<file path="src/rtl/parity_serial_tx.sv">
// Parity-framed serial transmitter: start bit, LSB-first data, parity bit, stop bit.
// Define PARITY_ODD_EN for odd parity; the default build uses even parity.
module parity_serial_tx #(
    parameter int unsigned DATA_W       = 8,
    parameter int unsigned CLKS_PER_BIT = 4
) (
    input  logic              clk,
    input  logic              rst,
    input  logic [DATA_W-1:0] in_data,
    input  logic              in_valid,
    output logic              in_ready,
    output logic              tx_line,
    output logic              tx_busy,
    output logic              frame_done
);

    localparam int unsigned BAUD_W = $clog2(CLKS_PER_BIT) + 1;
    localparam int unsigned BIT_W  = $clog2(DATA_W) + 1;
    localparam logic [BAUD_W-1:0] BAUD_LAST = BAUD_W'(CLKS_PER_BIT - 1);
    localparam logic [BIT_W-1:0]  BIT_LAST  = BIT_W'(DATA_W - 1);

    typedef enum logic [2:0] {
        S_IDLE,
        S_START,
        S_DATA,
        S_PARITY,
        S_STOP
    } state_t;

    state_t              state_q, state_d;
    logic [BAUD_W-1:0]   baud_q, baud_d;
    logic [BIT_W-1:0]    bit_q, bit_d;
    logic [DATA_W-1:0]   shift_q, shift_d;
    logic                parity_q, parity_d;
    logic                tx_line_q, tx_line_d;
    logic                tx_busy_q, tx_busy_d;
    logic                frame_done_q, frame_done_d;
    logic                in_parity;
    logic                accept;
    logic                bit_end;

    // Parity bit chosen so the receiver's check over data plus parity comes out clean
`ifdef PARITY_ODD_EN
    assign in_parity = ~^in_data;
`else
    assign in_parity = ^in_data;
`endif

    assign in_ready = (state_q == S_IDLE);
    assign accept   = in_valid && in_ready;
    assign bit_end  = (baud_q == BAUD_LAST);

    always_ff @(posedge clk or posedge rst) begin
        if (rst) begin
            state_q      <= S_IDLE;
            baud_q       <= '0;
            bit_q        <= '0;
            shift_q      <= '0;
            parity_q     <= 1'b0;
            tx_line_q    <= 1'b1;
            tx_busy_q    <= 1'b0;
            frame_done_q <= 1'b0;
        end else begin
            state_q      <= state_d;
            baud_q       <= baud_d;
            bit_q        <= bit_d;
            shift_q      <= shift_d;
            parity_q     <= parity_d;
            tx_line_q    <= tx_line_d;
            tx_busy_q    <= tx_busy_d;
            frame_done_q <= frame_done_d;
        end
    end

    // Next state; registered outputs are decoded from the next state so they line up with it
    always_comb begin
        state_d      = state_q;
        baud_d       = baud_q;
        bit_d        = bit_q;
        shift_d      = shift_q;
        parity_d     = parity_q;
        tx_line_d    = 1'b1;
        tx_busy_d    = 1'b0;
        frame_done_d = 1'b0;

        if (state_q != S_IDLE) begin
            baud_d = bit_end ? '0 : baud_q + BAUD_W'(1);
        end

        case (state_q)
            S_IDLE: begin
                baud_d = '0;
                bit_d  = '0;
                if (accept) begin
                    shift_d  = in_data;
                    parity_d = in_parity;
                    state_d  = S_START;
                end
            end
            S_START: begin
                if (bit_end) begin
                    state_d = S_DATA;
                end
            end
            S_DATA: begin
                if (bit_end) begin
                    if (bit_q == BIT_LAST) begin
                        bit_d   = '0;
                        state_d = S_PARITY;
                    end else begin
                        bit_d   = bit_q + BIT_W'(1);
                        shift_d = shift_q >> 1;
                    end
                end
            end
            S_PARITY: begin
                if (bit_end) begin
                    state_d = S_STOP;
                end
            end
            S_STOP: begin
                if (bit_end) begin
                    state_d = S_IDLE;
                end
            end
            default: begin
                state_d = S_IDLE;
            end
        endcase

        case (state_d)
            S_START:  tx_line_d = 1'b0;
            S_DATA:   tx_line_d = shift_d[0];
            S_PARITY: tx_line_d = parity_d;
            default:  tx_line_d = 1'b1;
        endcase

        tx_busy_d    = (state_d != S_IDLE);
        frame_done_d = (state_d == S_STOP) && (baud_d == BAUD_LAST);
    end

    assign tx_line    = tx_line_q;
    assign tx_busy    = tx_busy_q;
    assign frame_done = frame_done_q;

endmodule

</file>
<file path="config.mk">
export PLATFORM = asap7
export DESIGN_NAME = parity_serial_tx
export DESIGN_NICKNAME = d
export VERILOG_FILES = /design/src/rtl/parity_serial_tx.sv
export SDC_FILE = /design/constraint.sdc
export NUM_CORES = 1
export LEC_CHECK = 0
export ABC_AREA = 1
export BUFFER_PORTS_ARGS = -buffer_cell BUFx2_ASAP7_75t_R
export CELL_PAD_IN_SITES_DETAIL_PLACEMENT = 0
export CELL_PAD_IN_SITES_GLOBAL_PLACEMENT = 2
export CORE_MARGIN = 1.2
export CORE_UTILIZATION = 42
export CORNER = TC
export CTS_CLUSTER_DIAMETER = 10
export DETAILED_ROUTE_END_ITERATION = 7
export PLACE_DENSITY = 0.88
export SYNTH_ARGS = -nofsm -noshare
export SYNTH_HDL_FRONTEND = slang
export SYNTH_SLANG_ARGS = --single-unit
</file>
<file path="constraint.sdc">
# times in ps, capacitances in fF
create_clock -name clk -period 460 [get_ports clk]
set_input_delay 92 -clock clk [delete_from_list [all_inputs] [get_ports clk]]
set_output_delay 92 -clock clk [all_outputs]
set_load 10 [all_outputs]
</file>
==> results of run 1 <==
## worst register-to-register path, delay by kind of cell, from the launching register on
kind            cells  stage delay [ps]
flops               1               96
simple gates        2               85
compound gates      2               52
buf+inv             2               46
## per-layer routing
layer / GRT usage (%) / wire length, um / up-vias
M1: - / - / 464
M3: 8.87 / 131 / 35
M6: 0 / 0 / 0
M5: 1.61 / 12 / 0
M4: 1.49 / 15 / 11
M2: 10.2 / 113 / 610
M7: 0 / 0 / -
## cells by family (layout without fill, tap and decap cells)
group                     count (synthesis)  in the layout
AOI/OAI and AO/OA                        27             27
other                                     1             22
buffers and inverters                    33             50
and+or+nand+nor                          43             43
DFF                                      22             22
xor gates and xnor gates                  8              8
## Yosys cell counts, types with 2 or more instances
| cell | count |
|---|---|
| AO21x1 | 9 |
| INVx1 | 29 |
| AO22x1 | 2 |
| DFFASRHQNx1 | 22 |
| NOR2x2 | 3 |
| OAI21x1 | 9 |
| AOI21x1 | 4 |
| OR3x1 | 2 |
| XOR2x2 | 6 |
| AND3x1 | 5 |
| NAND2x2 | 2 |
| XNOR2x2 | 2 |
| NOR2x1 | 12 |
| NAND2x1 | 8 |
| AOI22x1 | 3 |
| AND2x2 | 6 |
## area by class of cell
type	count	area, um^2
Multi-Input combinational cell	78	8.70
Clock inverter	1	0.0729
Fill cell	244	20.5
Timing Repair Buffer	15	1.11
Tap cell	48	1.40
Clock buffer	3	0.219
Tie cell	22	0.962
Sequential cell	22	8.34
Inverter	31	1.41
## report_power, final
group / switching, uW / internal (uW) / total [uW]
Combinational: 28.4 / 18.1 / 46.5
Sequential: 4.87 / 48.4 / 53.2
Clock: 17.9 / 7.71 / 25.6
Total: 51.2 / 74.1 / 125
## final timing paths
| path | slack [ps] | endpoint | depth (start not counted) |
|---|---|---|---|
| max | 117 | in_ready | 3 |
| min | 54 | shift_q[0] | 1 |
| max reg2reg | 165 | shift_q[7] | 6 |
| min reg2reg | 54 | shift_q[0] | 1 |
| max in group asynchronous | 351 | tx_line | 3 |
| min in group asynchronous | 63 | bit_q[3] | 3 |
## metrics by stage
stage / power [uW] / hold slack (ps)
detailed placement: 102 / 56.9
global route: 131 / 56.0
global placement: 101 / 56.6
CTS: 126 / 54.3
floorplan: 95.2 / 54.4
finish: 125 / 53.8
## registers in the layout (all words and copies together), names as in the netlist
name        flops
tx_busy         1
frame_done      1
tx_line         1
parity_q        1
baud_q          3
bit_q           4
shift_q         8
state_q         3
==> results_dict.tcl, run 1 <==
set metrics [dict create \
    hold_viol 0 \
    yosysUniqueCellTypes 26 \
    required_ps 368 \
    clk_pin_slew_worst_paths_ps 40 \
    first_pass_iters 3 \
    finalNonFillerCells 220 \
    die_height_um 9.08 \
    routabilityCongestion 0.507 \
    slew_headroom_pct 76.3 \
    cts_root_buf "BUFx2" \
    power_density_nw_per_um2 5640 \
    n_antenna_cell 0 \
    yosysTopAreaCellShare_pct 44.5 \
    peakVddDrop_mv 1.19 \
    postSynthCellCount 134 \
    ioPinCount 15 \
    vias 1120 \
    post-place-ws_ps 172 \
    synth_simple_gate_area_share_pct 23.6 \
    cp.arrival_ps 251 \
    slew_viol_final 0 \
    synth_area_um2 18.7 \
    cts_setup_buffers 0 \
    max_freq_mhz 2920 \
    end_kind "output pin" \
    grt_start_max_net_pins 23 \
    synth_compound_area_share_pct 16.0 \
    tns_ps 0 \
    dp_cells 216 \
    synthArstFlopShare_pct 100 \
    first_iter_violations 9 \
    hpwl_um 232 \
    finalWorstSetupSlack_ps 117 \
    grt_remaining_overflow 0 \
    synth_comb_area_leader "simple AND/OR/NAND/NOR gates" \
    rsz0062_at_grt "false" \
    r2r_start "state_q[1]" \
    path_delay_family "flip-flops" \
    worst_path_max_delay_cell "DFFASRHQNx1" \
    synthToLayoutAreaGrowth_pct 18.7 \
    synth-xor-area-share_pct 6.85 \
    synth-seq-cells 22 \
    mostFrequentLayoutCells "INVx1, DFFASRHQNx1, TIEHIx1" \
    final_core_util_pct 52.0 \
    period_minus_slack_ps 343 \
    worstHoldPathType "reg2reg" \
    dieArea_um2 82.4 \
    clk_latency_ps 48 \
    synth_largest_area_cell "DFFASRHQNx1" \
    cts_resized 0 \
    crit_start "state_q[1]" \
    cts_max_path_buffers 2 \
    drive_gt1_share_pct 24.4 \
    synth.area.top_cells "DFFASRHQNx1, INVx1, NOR2x1" \
    worst_setup_path_start_kind "register" \
    synth_area_per_cell_um2 0.140 \
    grt_usage_pct 4.55 \
    start_util_pct 43.9 \
    tightest_slew_ps 76.0 \
    dpl_cell_area_um2 21.9 \
    grt_pass1_wl_um 477 \
    synthFlopType "DFFASRHQNx1" \
    port_buffers 14 \
    rows 24 \
    min_period_over_period_pct 74.5 \
    die_w_um 9.08 \
    status "finished, final reports clean" \
    cp_max_fo 7 \
    slowest_delay_ps 96 \
    drt-wirelength-per-cell_um 1.24 \
    synthAdderAreaFrac_pct 0 \
    cts_sinks 22 \
    layout_commonest_cell "INVx1" \
    p_leak_uw 0.0135 \
    wirelength_um 273 \
    ys_warn_count 1 \
    fin_nets 184 \
    via_per_inst 5.09 \
    clock_skew_ps 4.36 \
    ant_nets 0 \
    path_cells "NAND3x2 > INVx1 > BUFx2" \
    cap_violations 0 \
    tritoncts "done" \
    design_area_um2 22.2 \
    ys_seq_area_share_pct 44.5 \
    grt_pass1_vias 1138 \
    cts_buffers 3 \
    ctsHoldBuffers 0 \
    setup-violations-final 0 \
    htreeDepth 1 \
    critPathBufInv 2 \
    core-area_um2 42.7 \
    worstSetupPathType "reg2out" \
    hold_start "shift_q[0]" \
    drc 0 \
]
Note: power is estimated with default switching activity, not from simulation.
==> run 2, diff against run 1 <==
--- a/config.mk
+++ b/config.mk
@@ -10,11 +10,11 @@
 export CELL_PAD_IN_SITES_DETAIL_PLACEMENT = 0
 export CELL_PAD_IN_SITES_GLOBAL_PLACEMENT = 2
 export CORE_MARGIN = 1.2
-export CORE_UTILIZATION = 42
+export CORE_UTILIZATION = 35
 export CORNER = TC
 export CTS_CLUSTER_DIAMETER = 10
 export DETAILED_ROUTE_END_ITERATION = 7
-export PLACE_DENSITY = 0.88
+export PLACE_DENSITY = 0.79
 export SYNTH_ARGS = -nofsm -noshare
 export SYNTH_HDL_FRONTEND = slang
 export SYNTH_SLANG_ARGS = --single-unit
==> constraint.sdc (replaced) <==
# times in ps, capacitances in fF
create_clock -name clk -period 280 [get_ports clk]
set_input_delay 56 -clock clk [delete_from_list [all_inputs] [get_ports clk]]
set_output_delay 56 -clock clk [all_outputs]
set_load 10 [all_outputs]
==> run 2 against run 1 <==
  * Count of clock-buffer cells in the layout is 1 higher
  * Critical path depth grew 4
  * Power grew 76%
  * Wire length grew 13%
  * Non-clock buffer count is 8 higher
  * Final cell count grew 5.5%
  * Largest power group unchanged
==> results_dict.tcl, run 2 (synthesized netlist as in run 1, its figures left out) <==
set metrics [dict create \
    drive_gt1_share_pct 27.8 \
    finalPower_uw 220 \
    htreeDepth 1 \
    cts_max_path_buffers 2 \
    hold-path-cell-count 2 \
    die_height_um 9.71 \
    first_iter_violations 8 \
    grt_pass1_wl_um 527 \
    hold_start "in_data[7]" \
    grt_remaining_overflow 0 \
    core-area_um2 50.8 \
    layout_commonest_cell "INVx1" \
    clock_skew_ps 3.86 \
    route.m4.wl_um 14 \
    path_cells "BUFx3 > NAND2x1 > NOR2x1 > NAND2x1 > NOR2x1 > AO21x1 > AO21x1" \
    mostFrequentLayoutCells "INVx1, DFFASRHQNx1, TIEHIx1" \
    cts_root_buf "BUFx2" \
    via_per_inst 5.16 \
    holdWs_ps 25.9 \
    grt_usage_pct 4.28 \
    grt_pass1_vias 1206 \
    required_ps 326 \
    drc 0 \
    largest_reg_flops 8 \
    m3_length_um 146 \
    synthToLayoutAreaGrowth_pct 23.6 \
    port_buffers 14 \
    setup-violations-final 0 \
    rsz0062_at_grt "false" \
    worst_setup_path_start_kind "register" \
    r2r_end "shift_q[2]" \
    clk_latency_ps 47 \
    dp_cells 225 \
    status "finished, final reports clean" \
    min_to "shift_q[7]" \
    max_freq_mhz 3770 \
    ioPinCount 15 \
    dieArea_um2 94.3 \
    slew_headroom_pct 58.0 \
    slew_viol_final 0 \
    min_period_over_period_pct 94.8 \
    tritoncts "done" \
    routabilityCongestion 0.551 \
    routed.top_layer "M5" \
    wirelength_um 308 \
    fin_nets 192 \
    dpl_cell_area_um2 22.5 \
    cp_max_fo 6 \
    period_minus_slack_ps 265 \
    tns_ps 0 \
    worst_r2r_path_depth 7 \
    p_leak_uw 0.0149 \
    design_area_um2 23.1 \
    worstHoldPathType "in2reg" \
    clk_pin_slew_worst_paths_ps 37 \
    grt_start_max_net_pins 16 \
    vias 1198 \
    die_w_um 9.71 \
    n_antenna_cell 0 \
    first_pass_iters 4 \
    cts_setup_buffers 3 \
    cp.arrival_ps 311 \
    hpwl_um 253 \
    cts_buffers 3 \
    largest_register "shift_q" \
    start_util_pct 36.9 \
    drt-m2-wl_um 132 \
    worstSetupPathType "reg2reg" \
    worst_path_max_delay_cell "DFFASRHQNx1" \
    hold_viol 0 \
    ant_nets 0 \
    slowest_delay_ps 78 \
    end_kind "register" \
    rows 26 \
    ctsHoldBuffers 0 \
    power_density_nw_per_um2 9510 \
    cts_sinks 22 \
    cap_violations 0 \
    worst-r2r-setup-slack_ps 15 \
    r2r_start "state_q[2]" \
    largest_registers "shift_q (8), bit_q (4)" \
    drt-wirelength-per-cell_um 1.33 \
    finalNonFillerCells 232 \
    peakVddDrop_mv 1.76 \
    tightest_slew_ps 134 \
    cts_resized 0 \
]
run 2: cell count changes in the layout (fill, tap and decap cells not counted):
cell and delta:
INVx3 -1, BUFx8 +1, BUFx3 +8
run 2: worst max-delay path by stage:
stage / slack [ps] / cells after the start / start / endpoint
after floorplan: 23 / 7 / state_q[2] / tx_line
after global placement: 24 / 9 / baud_q[1] / tx_line
after detailed placement: 19 / 9 / baud_q[1] / tx_line
after CTS: 15 / 9 / baud_q[1] / tx_line
after global routing: 3 / 9 / baud_q[1] / tx_line
final: 15 / 7 / state_q[2] / shift_q[2]
run 2: routing by layer:
| layer | track usage (%) | vias to the layer above |
|---|---|---|
| M2 | 9.57 | 663 |
| M3 | 8.22 | 40 |
| M7 | 0 | - |
| M5 | 1.91 | 0 |
| M4 | 1.17 | 15 |
| M6 | 0 | 0 |
| M1 | - | 480 |
run 2: cell type report:
class | count | area [um^2]
Clock buffer | 4 | 0.394
Multi-Input combinational cell | 78 | 8.70
Tap cell | 52 | 1.52
Timing Repair Buffer | 23 | 1.81
Sequential cell | 22 | 8.34
Fill cell | 275 | 27.7
Inverter | 31 | 1.41
Tie cell | 22 | 0.962
run 2: power breakdown:
part	internal, uW	leakage (uW)	switching, uW
Combinational	33.6	0.0109	50.0
Sequential	79.5	0.00354	6.59
Clock	23.1	0.000443	27.3
run 2: metrics by stage:
stage / utilization (%) / setup slack (ps)
2_1_floorplan: - / 22.6
3_3_place_gp: 44.3 / 23.7
3_5_place_dp: 44.3 / 18.8
4_1_cts: 45.6 / 15.0
5_1_grt: 45.6 / 2.97
6_report: 45.6 / 14.6
run 2: worst max-delay path: cells and delay by family, from the launching register on:
kind / cells / cell delay [ps]
AND/OR/NAND/NOR: 4 / 98
buffers and inverters: 1 / 31
flip-flops: 1 / 78
AO/OA/AOI/OAI: 2 / 55
==> run 3, diff against run 2 <==
--- a/config.mk
+++ b/config.mk
@@ -15,6 +15,7 @@
 export CTS_CLUSTER_DIAMETER = 10
 export DETAILED_ROUTE_END_ITERATION = 7
 export PLACE_DENSITY = 0.79
+export RECOVER_POWER = 100
 export SYNTH_ARGS = -nofsm -noshare
 export SYNTH_HDL_FRONTEND = slang
 export SYNTH_SLANG_ARGS = --single-unit
==> run 3 against run 2 <==
  * Worst hold slack about the same
  * Count of clock-buffer cells in the layout unchanged
  * Die area unchanged
  * Power down 0.73%
==> results_dict.tcl, run 3 (synthesized netlist as in run 1, its figures left out) <==
set metrics [dict create \
    largest_registers "shift_q (8), bit_q (4)" \
    htreeDepth 1 \
    grt_pass1_vias 1206 \
    clock_skew_ps 3.91 \
    layout_commonest_cell "INVx1" \
    cts_resized 0 \
    wirelength_um 308 \
    dieArea_um2 94.3 \
    rows 26 \
    max_freq_mhz 3710 \
    worst_r2r_path_depth 7 \
    slowest_delay_ps 78 \
    hold_start "in_data[7]" \
    via_per_inst 5.16 \
    routed.top_layer "M5" \
    end_kind "register" \
    ant_nets 0 \
    power_density_nw_per_um2 9480 \
    worstHoldPathType "in2reg" \
    worst_path_max_delay_cell "DFFASRHQNx1" \
    slew_viol_final 0 \
    drc 0 \
    ioPinCount 15 \
    drt-wirelength-per-cell_um 1.33 \
    slew_headroom_pct 58.3 \
    setup-violations-final 0 \
    clk_latency_ps 47 \
    die_w_um 9.71 \
    rsz0062_at_grt "false" \
    post-place-ws_ps 18.8 \
    peakVddDrop_mv 1.74 \
    critPathBufInv 2 \
    crit_start "state_q[2]" \
    path_cells "NAND3x2 > BUFx2 > NOR2x2 > BUFx2 > AND2x2 > AO21x1 > AO21x1" \
    worstSetupPathType "reg2reg" \
    grt_start_max_net_pins 16 \
    route.m4.wl_um 16 \
    synthToLayoutAreaGrowth_pct 23.1 \
    largest_register "shift_q" \
    mostFrequentLayoutCells "INVx1, BUFx2, DFFASRHQNx1, TIEHIx1, NOR2x1" \
    cp.arrival_ps 315 \
    largest_reg_flops 8 \
    cts_setup_buffers 3 \
    start_util_pct 36.9 \
    n_antenna_cell 0 \
    hold-path-cell-count 2 \
    routabilityCongestion 0.551 \
    hold_viol 0 \
    cap_violations 0 \
    clk_pin_slew_worst_paths_ps 37 \
    cts_sinks 22 \
    hpwl_um 253 \
    m3_length_um 146 \
    worst_setup_path_start_kind "register" \
    ctsHoldBuffers 0 \
    first_iter_violations 8 \
    drt-m2-wl_um 130 \
    path_delay_family "flip-flops" \
    tritoncts "done" \
    finalPower_uw 218 \
    cp_max_fo 8 \
    tightest_slew_ps 134 \
    r2r_end "shift_q[2]" \
    min_period_over_period_pct 96.3 \
    p_leak_uw 0.0146 \
    status "finished, final reports clean" \
    core-area_um2 50.8 \
    worst-r2r-setup-slack_ps 10 \
    finalWorstSetupSlack_ps 10.4 \
    required_ps 326 \
    grt_usage_pct 4.28 \
    grt_pass1_wl_um 527 \
    port_buffers 14 \
    fin_nets 192 \
    cts_buffers 3 \
    vias 1198 \
    min_to "shift_q[7]" \
    grt_remaining_overflow 0 \
    die_height_um 9.71 \
    r2r_start "state_q[2]" \
    period_minus_slack_ps 270 \
    drive_gt1_share_pct 27.2 \
    cts_root_buf "BUFx2" \
    tns_ps 0 \
    first_pass_iters 4 \
    cts_max_path_buffers 2 \
]
## run 3: worst max path at each step
stage / end / cells past startpoint / slack, ps
after floorplan: tx_line / 7 / 23
after global routing: shift_q[2] / 7 / 4
after detailed placement: tx_line / 9 / 19
final: shift_q[2] / 7 / 10
after global placement: tx_line / 9 / 24
after CTS: tx_line / 9 / 15
## run 3: layer usage
layer / track usage, % / up-vias
M7: 0 / -
M6: 0 / 0
M5: 1.91 / 0
M4: 1.17 / 15
M3: 8.22 / 40
M2: 9.57 / 663
M1: - / 480
## run 3: area by class of cell
cell class / count / area (um^2)
Sequential cell: 22 / 8.34
Inverter: 31 / 1.40
Tap cell: 52 / 1.52
Fill cell: 275 / 27.8
Timing Repair Buffer: 23 / 1.72
Clock buffer: 4 / 0.394
Tie cell: 22 / 0.962
Multi-Input combinational cell: 78 / 8.70
## run 3: through the flow
| stage | hold WS [ps] | utilization (%) | area [um^2] | cells |
|---|---|---|---|---|
| 6_report | 25.9 | 45.4 | 23.0 | 232 |
| 5_1_grt | 22.4 | 45.4 | 23.0 | 232 |
| 4_1_cts | 23.3 | 45.6 | 23.1 | 232 |
| 3_5_place_dp | 56.1 | 44.3 | 22.5 | 225 |
| 3_3_place_gp | 55.9 | 44.3 | 22.5 | 225 |
| 2_1_floorplan | 54.4 | - | 19.6 | 155 |
## run 3: power breakdown
group / leakage (uW) / internal (uW) / total [uW] / switching [uW]
registers: 0.00354 / 79.5 / 86.1 / 6.55
clock network: 0.000443 / 23.1 / 50.3 / 27.2
logic: 0.0106 / 32.3 / 82.1 / 49.7
total: 0.0146 / 135 / 218 / 83.5
